[config.mk]
export PLATFORM = asap7
export DESIGN_NAME = fetch_controller_flat
export DESIGN_NICKNAME = d
export VERILOG_FILES = /design/src/rtl/fetch_controller_if.sv /design/src/rtl/fetch_controller.sv /design/src/flat_wrapper.sv
export SDC_FILE = /design/constraint.sdc
export NUM_CORES = 1
export LEC_CHECK = 0
export ABC_CLOCK_PERIOD_IN_PS = 250
export BUFFER_PORTS_ARGS = -buffer_cell BUFx2_ASAP7_75t_R
export CAP_MARGIN = 20
export CORE_ASPECT_RATIO = 0.7
export CORE_MARGIN = 1
export CORE_UTILIZATION = 42
export CORNER = BC
export DETAILED_ROUTE_END_ITERATION = 10
export PLACE_DENSITY = 0.94
export SYNTH_ARGS = -nofsm -noshare
export SYNTH_HDL_FRONTEND = slang
export SYNTH_SLANG_ARGS = --single-unit
[constraint.sdc]
# times in ps, capacitances in fF
create_clock -name Clock -period 250 [get_ports Clock]
set_clock_uncertainty 10 [all_clocks]
set_input_delay 0 -clock Clock [delete_from_list [all_inputs] [get_ports Clock]]
set_output_delay 0 -clock Clock [all_outputs]
set_load 0.5 [all_outputs]
[src/rtl/fetch_controller_if.sv]
// fetch_controller_if: PC control, program memory and decoder handshake signals; master = fetch_controller, slave = environment
interface fetch_controller_if #(parameter int INSTR_WIDTH = 16);
  logic [15:0] CounterValue;
  logic [15:0] PcLoadValue;
  logic PcLoadEnable;
  logic signed [8:0] PcOffset;
  logic PcOffsetEnable;
  logic [15:0] MemAddress;
  logic MemRead;
  logic [INSTR_WIDTH-1:0] MemData;
  logic [INSTR_WIDTH-1:0] Instruction;
  logic InstrValid;
  logic InstrReady;
  logic BranchTaken;
  logic signed [8:0] BranchOffset;
  logic JumpTaken;
  logic [15:0] JumpTarget;
  modport master (
    input CounterValue, MemData, InstrReady, BranchTaken, BranchOffset, JumpTaken, JumpTarget,
    output PcLoadValue, PcLoadEnable, PcOffset, PcOffsetEnable, MemAddress, MemRead, Instruction, InstrValid
  );
  modport slave (
    output CounterValue, MemData, InstrReady, BranchTaken, BranchOffset, JumpTaken, JumpTarget,
    input PcLoadValue, PcLoadEnable, PcOffset, PcOffsetEnable, MemAddress, MemRead, Instruction, InstrValid
  );
endinterface

[src/rtl/fetch_controller.sv]
// fetch_controller: ISSUE/CAPTURE/HOLD fetch FSM driving PC controls, memory reads and the instruction register; ports Clock, Reset (sync, high), bus (fetch_controller_if.master)
module fetch_controller #(parameter int INSTR_WIDTH = 16) (
  input logic Clock,
  input logic Reset,
  fetch_controller_if.master bus
);
  typedef enum logic [1:0] {ISSUE, CAPTURE, HOLD} state_t;
  state_t state_q, state_d;
  logic [INSTR_WIDTH-1:0] instr_q, instr_d;
  logic valid_q, valid_d;
  logic redirect, fetch, load_en, offset_en;
  logic [15:0] load_value;
  logic signed [8:0] offset;
  always_comb begin
    redirect = bus.JumpTaken || bus.BranchTaken;
    fetch = !Reset && !redirect && (state_q == ISSUE || (state_q == HOLD && bus.InstrReady));
    state_d = redirect ? ISSUE :
              state_q == ISSUE ? CAPTURE :
              state_q == CAPTURE ? HOLD :
              bus.InstrReady ? CAPTURE : HOLD;
    instr_d = (!redirect && state_q == CAPTURE) ? bus.MemData : instr_q;
    valid_d = state_q == CAPTURE ? !redirect :
              state_q == HOLD ? valid_q && !redirect && !bus.InstrReady : valid_q;
    load_en = !Reset && bus.JumpTaken;
    offset_en = !Reset && !bus.JumpTaken && (bus.BranchTaken || fetch);
    load_value = load_en ? bus.JumpTarget : '0;
    offset = !offset_en ? 9'sd0 : bus.BranchTaken ? bus.BranchOffset : 9'sd1;
  end
  always_ff @(posedge Clock) begin
    if (Reset) begin
      state_q <= ISSUE;
      instr_q <= '0;
      valid_q <= 1'b0;
    end else begin
      state_q <= state_d;
      instr_q <= instr_d;
      valid_q <= valid_d;
    end
  end
  assign bus.MemRead = fetch;
  assign bus.MemAddress = fetch ? bus.CounterValue : '0;
  assign bus.PcLoadEnable = load_en;
  assign bus.PcLoadValue = load_value;
  assign bus.PcOffsetEnable = offset_en;
  assign bus.PcOffset = offset;
  assign bus.Instruction = instr_q;
  assign bus.InstrValid = valid_q;
endmodule

[src/flat_wrapper.sv]
// flat-port wrapper written by rule: the top's interface ports become plain ports
module fetch_controller_flat 
#(parameter int INSTR_WIDTH = 16)
  (Clock, Reset, bus_CounterValue, bus_MemData, bus_InstrReady, bus_BranchTaken, bus_BranchOffset, bus_JumpTaken, bus_JumpTarget, bus_PcLoadValue, bus_PcLoadEnable, bus_PcOffset, bus_PcOffsetEnable, bus_MemAddress, bus_MemRead, bus_Instruction, bus_InstrValid);
  fetch_controller_if #(.INSTR_WIDTH(INSTR_WIDTH)) bus_i ();
  input logic Clock;
  input logic Reset;
  input wire logic [$bits(bus_i.CounterValue)-1:0] bus_CounterValue;
  input wire logic [$bits(bus_i.MemData)-1:0] bus_MemData;
  input wire logic [$bits(bus_i.InstrReady)-1:0] bus_InstrReady;
  input wire logic [$bits(bus_i.BranchTaken)-1:0] bus_BranchTaken;
  input wire logic [$bits(bus_i.BranchOffset)-1:0] bus_BranchOffset;
  input wire logic [$bits(bus_i.JumpTaken)-1:0] bus_JumpTaken;
  input wire logic [$bits(bus_i.JumpTarget)-1:0] bus_JumpTarget;
  output wire logic [$bits(bus_i.PcLoadValue)-1:0] bus_PcLoadValue;
  output wire logic [$bits(bus_i.PcLoadEnable)-1:0] bus_PcLoadEnable;
  output wire logic [$bits(bus_i.PcOffset)-1:0] bus_PcOffset;
  output wire logic [$bits(bus_i.PcOffsetEnable)-1:0] bus_PcOffsetEnable;
  output wire logic [$bits(bus_i.MemAddress)-1:0] bus_MemAddress;
  output wire logic [$bits(bus_i.MemRead)-1:0] bus_MemRead;
  output wire logic [$bits(bus_i.Instruction)-1:0] bus_Instruction;
  output wire logic [$bits(bus_i.InstrValid)-1:0] bus_InstrValid;
  assign bus_i.CounterValue = bus_CounterValue;
  assign bus_i.MemData = bus_MemData;
  assign bus_i.InstrReady = bus_InstrReady;
  assign bus_i.BranchTaken = bus_BranchTaken;
  assign bus_i.BranchOffset = bus_BranchOffset;
  assign bus_i.JumpTaken = bus_JumpTaken;
  assign bus_i.JumpTarget = bus_JumpTarget;
  assign bus_PcLoadValue = bus_i.PcLoadValue;
  assign bus_PcLoadEnable = bus_i.PcLoadEnable;
  assign bus_PcOffset = bus_i.PcOffset;
  assign bus_PcOffsetEnable = bus_i.PcOffsetEnable;
  assign bus_MemAddress = bus_i.MemAddress;
  assign bus_MemRead = bus_i.MemRead;
  assign bus_Instruction = bus_i.Instruction;
  assign bus_InstrValid = bus_i.InstrValid;
  fetch_controller #(.INSTR_WIDTH(INSTR_WIDTH)) u_core (.Clock(Clock), .Reset(Reset), .bus(bus_i));
endmodule
Word-level counts from Yosys, hierarchy flattened

Index checks and enable logic that the tools add are counted.

Register bits after elaboration: 19
Input port bits: 62
Output and inout port bits: 61
Logic and storage cells: 35

Eq/ne operators: 2
Multiplexer cells: 9
Reductions and logical operators: 20

Operator list:

| operator                                             | number |
|---|---|
| two-way mux 16 bit                                   | 2 |
| two-way mux 9 bit                                    | 2 |
| logical AND 1 bit                                    | 9 |
| zero test 1 bit                                      | 4 |
| two-way mux 2 bit                                    | 2 |
| logical OR 1 bit                                     | 3 |
| two-way mux 1 bit                                    | 3 |
| OR reduction 3 bit                                   | 1 |
| equality test 2 x 1 -> 1 bit (second input constant) | 1 |
| equality test 2 bit (second input constant)          | 1 |
| zero test 2 bit                                      | 1 |
| nonzero test 2 bit                                   | 1 |
| OR reduction 2 bit                                   | 1 |

Depth between registers and ports, before layout

Gate-level depths: netlist of run 1.

Depth in word-level cells: 7
Depth in mapped cells: 5
Depth with buffers taken out: 3

Worst setup path before layout of run 1

OpenSTA, ideal clock, no wires.

Path type: register to register
Start point: reg u_core.state_q[1]
End point: reg u_core.instr_q[10] (netlist: u_core.bus.Instruction[10])
Arrival: 139.8 ps
Path slack: 90.1 ps
Stages on the path, launching flop included: 5
Path buffers: 1
Period minus slack after synthesis: 159.9 ps
Cells stage by stage: DFFHQNx1 > INVx2 > BUFx2 > OR4x1 > OA211x2

Word-level cells in the longest chain between the ends: 2

Ends and longest elaborated chain:

| what                         | line                   | text |
|---|---|---|
| start, declared              | fetch_controller.sv:8  | `state_t state_q, state_d;` |
| start signal, assigned       | fetch_controller.sv:35 | `state_q <= state_d;` |
| equality test 2 x 1 -> 1 bit | fetch_controller.sv:21 | `instr_d = (!redirect && state_q == CAPTURE) ? bus.MemData : instr_q;` |
| logical AND 1 bit            | fetch_controller.sv:21 |  |
| end signal, assigned         | fetch_controller.sv:36 | `instr_q <= instr_d;` |
| end, declared                | fetch_controller.sv:9  | `logic [INSTR_WIDTH-1:0] instr_q, instr_d;` |

Every way passes these cells.
A chain may end at the register's enable or synchronous reset.

Final worst setup path of run 1

Start point: reg u_core.state_q[1]
End point: out bus_MemAddress[5]

Word-level cells in the longest chain between the ends: 5
Elaborated cells between the ends (all ways): 6

Ends and longest elaborated chain:

| what                   | line                   | text |
|---|---|---|
| equality test 2 bit    | fetch_controller.sv:16 | `fetch = !Reset && !redirect && (state_q == ISSUE \|\| (state_q == HOLD && bus.InstrReady));` |
| logical AND 1 bit      | fetch_controller.sv:16 |  |
| logical OR 1 bit (*)   | fetch_controller.sv:16 |  |
| logical AND 1 bit (*)  | fetch_controller.sv:16 |  |
| two-way mux 16 bit (*) | fetch_controller.sv:41 | `assign bus.MemAddress = fetch ? bus.CounterValue : '0;` |
| end, declared          | flat_wrapper.sv:19     | `output wire logic [$bits(bus_i.MemAddress)-1:0] bus_MemAddress;` |

Every way passes the cells marked *; elsewhere a longest branch is shown, timed or not.

==> results.md, run 1 <==
* Outcome: finished, final reports clean
* Mean Syn Cell Area at 0.1176 um2
* Total GRT Usage at 9.583%
* Nets@finish at 343
* Seq/Total Area, Yosys at 32.96%
* Die area at 69.73 um2
* Endpoints failing hold at 0
* Hold_sp: bus_InstrReady
* Hpwl dp at 442.7 um
* Most frequent cells in the layout: BUFx2 (149), AND3x1 (25), AND2x2 (20), INVx1 (19), DFFHQNx1 (19)
* Post CTS Setup Buffer Count at 0
* Async set-reset flop share out of synthesis at 0%
* Post-route design area at 27.61 um2
* CP Class: reg2out
* Share of post-route cells with drive strength above 1 at 67.86%
* Leak pwr at 0.01806 uW
* Buffers on Ports at 122
* Syn-to-layout area delta at 64.26%
* # DRC at 0
* Max-cap violation count at 0
* RSZ-0062 raised after global routing: no
* CP max-delay cell: DFFHQNx1
* Vias at 1,951
* Launch point of the critical path: u_core.state_q[1]
* Setup violators final at 0
* Mapped Nets at 205
* HP Class: in2reg
* Worst Setup Start Kind: flip-flop
* Yosys reg bits at 19
* Routed vias/inst at 6.135
* Slew @ Worst Pin at 148.4 ps
* Final Max Slew Viols at 0
* Core Area at 38.51 um2
* H-tree Lvls at 1
* Drt pass-1 iters at 4
* Maximum number of pins on one net before global-route repair at 35
* Minimum clock period at 196.8 ps
* First-pass GRT wire length at 855 um
* Netlist cell types at 20
* Slew headroom at 53.62%
* Post-Synthesis Cell Area at 16.81 um2
* Worst-path clk slew at 24 ps
* ANT cells at 0
* Crit path capture type: output port
* Fmax at 5080 MHz
* CTS resizes at 0
* Placed inst area at 25.65 um2
* Starting DRT DRC Count at 41
* WL/cell at 1.758 um
* CP arrival at 187 ps
* Fillers at 232
* Clk root buf: BUFx2
* Die X at 9.561 um
* Syn Inst Count at 143
* Post-route ant nets at 0
* Slowest Stage Delay on Critical Path at 50 ps
* Initial core utilization at 43.66%
* Final wirelength at 559 um
* Cell Pwr Density at 8921 mW/mm2
* CP max FO at 18
* Vias in the first global route at 1,947
* CTS sink count at 19
* Core Rows at 19
* VDD IR max at 0.002625 V
* Routability cong. at 0.5639
* Crit Reg-Reg Startpoint: u_core.state_q[1]
* Remaining Overflow, GRT at 0
* Ys flop type: DFFHQNx1
* Clk buf depth at 2
* Worst Path Required at 240 ps
* CTS tree: done
* Synth Warn # at 1
* CP cell instances: OAI21x1 -> NOR2x1 -> AND2x2 -> BUFx2
* I/O pin cnt at 123
* Die height at 7.293 um
* Most common cell after layout, fill and taps aside: BUFx2
* Total CTS buffers at 3
* Setup TNS at 0 ps
* Hold_buf cts at 23
* Worst skew pair latency at 34 ps
* Period utilization at 78.74%
[worst max-delay path, delay by kind of cell (launching register included)]
| kind | cells | cell delay, ps |
|---|---|---|
| simple gates | 2 | 66 |
| flops | 1 | 50 |
| compound gates | 1 | 19 |
| buf+inv | 1 | 13 |
[cells in the mapped netlist, drive strengths merged, types with 2 or more instances]
cell type,count,share of area [%]
AND2,20,10
AND3,25,13
AO21,2,1.0
BUF,13,7.5
DFFHQN,19,33
INV,20,5.3
NOR2,3,1.6
OA211,16,11
OR3,2,1.0
OR4,17,10
[kinds of logic (layout without fill, tap and decap cells)]
kind of cell           count (synthesis)  in the layout  share of synthesized area, %
DFF                                   19             19                         32.96
and+or+nand+nor                       70             70                         39.12
buffers and inverters                 33            170                         12.75
AOI/OAI and AO/OA                     21             21                         15.18
[worst paths after layout]
path                                     end  slack, ps  cells past startpoint
setup / recovery           bus_MemAddress[5]         53                      4
hold / removal         u_core.bus.InstrValid          1                      5
setup reg to reg   u_core.bus.Instruction[1]         83                      3
hold reg to reg   u_core.bus.Instruction[13]         42                      2
[power breakdown]
group / switching [uW] / internal (uW)
clock: 35.3 / 21.4
combinational: 28.5 / 42.8
sequential: 1.02 / 117
total: 64.8 / 182
[stage by stage]
step / std cells / util (%) / total power [uW] / hold WS [ps] / worst slack (ps)
global placement: 291 / 66.60 / 186.1 / 17.12 / 84.49
floorplan: 143 / - / 153.8 / -5.636 / 90.08
detailed placement: 291 / 66.60 / 186.7 / 16.96 / 82.35
CTS: 318 / 71.72 / 246.5 / 1.721 / 55.06
global route: 318 / 71.72 / 252.9 / 1.048 / 45.88
finish: 318 / 71.72 / 246.4 / 1.376 / 53.16
[layer usage]
metal / routed length [um] / global-route usage, %
M4: 97 / 7.512
M6: 0 / 0
M2: 177 / 18.51
M5: 57 / 3.525
M7: 0 / 0
M3: 226 / 17.82
[cell type report]
type,count,area [um2],area share [%]
Tap cell,38,1.108,4.013
Timing Repair Buffer,146,10.66,38.60
Sequential cell,19,5.540,20.06
Clock buffer,4,0.2916,1.056
Inverter,20,0.8894,3.221
Multi-Input combinational cell,91,9.127,33.05
[registers in the layout, summed over array words and instances (netlist names)]
| register | cells |
|---|---|
| u_core.state_q | 2 |
| u_core.bus.InstrValid | 1 |
| u_core.bus.Instruction | 16 |
Power figures use the tool's default switching activity.
==> run 2: changes to the inputs <==
Settings changed: ABC_CLOCK_PERIOD_IN_PS 250 to 160, CORE_UTILIZATION 42 to 35, PLACE_DENSITY 0.94 to 0.85.
Clock period 250 ps to 160 ps, I/O delays scaled along.
==> run 2 against run 1 <==
- the run now ends with negative setup slack unresolved
- sequential share of layout area shrank 0.88 points
- final cell count is 4.4% higher
- combinational power grew 64%
- final area is 4.6% higher
- flip-flop and latch count did not move
- non-clock buffer count is 10 higher
- global-route usage decreased by 1.6 points
- worst setup slack worse by 70 ps
- first-iteration DRC count shrank 49%
- power increased by 58%
- critical path depth rose by 2
- wire length is 1.6% lower
- critical endpoint is now bus_PcOffset[0]
- largest cell class unchanged
==> results.md, run 2 (synthesis gave the netlist of run 1 again) <==
* Outcome: complete, but fails checks
* Violated checks: negative setup slack
* Worst-path clk slew at 24 ps
* Die area at 80.19 um2
* Crit Reg-Reg Endpoint: u_core.bus.InstrValid
* CTS sink count at 19
* M3 routed WL at 209 um
* Pint at 288.7 uW
* M2 Resource Use GR at 17.01%
* Routed vias/inst at 5.934
* Crit path top cell by count: BUFx3
* Final Max Slew Viols at 0
* Sw Share at 26.05%
* Worst Path Required at 150 ps
* Fmax at 5642 MHz
* Global routing's busiest layer: M2
* Nets@finish at 353
* Hold EP: u_core.bus.InstrValid
* Slowest Stage Delay on Critical Path at 41 ps
* H-tree Lvls at 1
* Core Rows at 21
* Switch Pwr at 101.7 uW
* # DRC at 0
* Hold-critical path depth at 5
* M3 Track Usage GR at 13.71%
* Total GRT Usage at 8.027%
* Worst setup margin at -17.25 ps
* Drt pass-1 iters at 4
* Cell Pwr Density at 13,520 mW/mm2
* ANT cells at 0
* I/O pin cnt at 123
* Total power at 390.5 uW
* HP Class: in2reg
* Total CTS buffers at 3
* Fillers at 261
* Hold_sp: bus_InstrReady
* Max-cap violation count at 0
* Routability cong. at 0.5217
* Hpwl dp at 425.4 um
* Combinational share of power at 30.1%
* Leak pwr at 0.01952 uW
* Core Area at 46.54 um2
* Worst Setup Start Kind: flip-flop
* Maximum number of pins on one net before global-route repair at 35
* CP max-delay cell: DFFHQNx1
* VDD IR max at 0.004476 V
* Sequential Power Share at 47.3%
* Clk buf depth at 2
* Minimum clock period at 177.2 ps
* Final wirelength at 550 um
* Period utilization at 110.8%
* CP max FO at 9
* Share of post-route cells with drive strength above 1 at 68.97%
* Clock share of power at 22.6%
* Worst reg2reg setup slack at 9 ps
* R2R cell count at 5
* Endpoints failing hold at 0
* Syn-to-layout area delta at 71.81%
* Vias in the first global route at 1,902
* CTS tree: done
* Util after Layout at 62.06%
* Starting DRT DRC Count at 21
* First-pass GRT wire length at 846 um
* Die height at 7.798 um
* Post-route ant nets at 0
* M2 WL at 189 um
* Worst skew pair latency at 33 ps
* RSZ-0062 raised after global routing: yes
* CP arrival at 167 ps
* Place WS at 5.544 ps
* Area of the multi-input gates at 9.185 um2
* Most frequent cells in the layout: BUFx2 (146), AND3x1 (25), INVx1 (19), AND2x2 (19), DFFHQNx1 (19)
* Die X at 10.28 um
* Grt M4 use at 5.734%
* Setup violators final at 18
* Clk root buf: BUFx2
* CP Class: reg2out
* WL/cell at 1.657 um
* M4 routed WL at 86 um
* Slew @ Worst Pin at 64.39 ps
* Buffers on Ports at 122
* Slew headroom at 79.88%
* Vias at 1,970
* Sequential cell area at 5.540 um2
* Crit path capture type: output port
* Remaining Overflow, GRT at 0
* Initial core utilization at 36.12%
* Most common cell after layout, fill and taps aside: BUFx2
* Max reg flops at 16
* CP cell instances: BUFx3 -> OAI21x1 -> NOR2x1 -> BUFx6f -> AO21x1 -> BUFx3
* Crit Reg-Reg Startpoint: u_core.state_q[1]
-- run 2: cell count changes in the layout (fill, tap and decap cells not counted) --
cell	delta
AND2x2	-1
AND2x4	+1
BUFx2	-3
BUFx3	+10
BUFx6f	+3
-- run 2: metrics by stage --
step	cells	setup TNS (ps)	cell area [um2]	hold WS, ps
after floorplan	143	0	16.81	-5.636
after global placement	299	0	26.23	16.01
after detailed placement	299	0	26.23	15.94
after CTS	328	-261.7	28.37	1.231
after global routing	332	-417.1	28.88	0.6080
final	332	-274.7	28.88	1.856
-- run 2: final cells by class --
cell class | instances | share of cell area (%)
Inverter | 20 | 3.079
Timing Repair Buffer | 156 | 40.69
Multi-Input combinational cell | 91 | 31.80
Tap cell | 42 | 4.240
Clock buffer | 4 | 1.010
Sequential cell | 19 | 19.18
-- run 2: power by group through the flow --
stage,Sequential [uW],Clock (uW),Combinational (uW)
after floorplan,192,0,48.1
after global placement,192,0,101
after detailed placement,192,0,102
after CTS,185,88.8,115
after global routing,185,94.5,123
final,185,88.2,117
-- run 2: how the worst max path moves through the flow --
stage	startpoint	endpoint	slack, ps	cells past startpoint
floorplan	u_core.state_q[1]	u_core.bus.Instruction[10]	0.08	4
global placement	u_core.state_q[1]	u_core.bus.Instruction[2]	9	3
detailed placement	u_core.state_q[1]	u_core.bus.Instruction[4]	6	3
CTS	u_core.state_q[1]	bus_PcOffset[0]	-16	6
global route	u_core.state_q[1]	bus_PcOffset[0]	-25	6
finish	u_core.state_q[1]	bus_PcOffset[0]	-17	6
-- run 2: critical path: cells and delay by family, from the launching register on --
family,cells,cell delay (ps)
compound gates,2,28
buf+inv,3,48
simple gates,1,16
flops,1,41
-- run 2: repair_timing --
item	in CTS	in global routing
endpoints found under the setup margin	18	35
gates cloned	0	2
resized for setup	1	6
hold endpoints to repair	19	0
pin swaps	0	1
setup buffers	1	2
hold buffers	24	0
-- run 2: per-layer routing --
layer,up-vias,share of wire [%]
M7,-,0
M5,0,12
M1,789,-
M2,923,34
M4,73,16
M3,185,38
M6,0,0
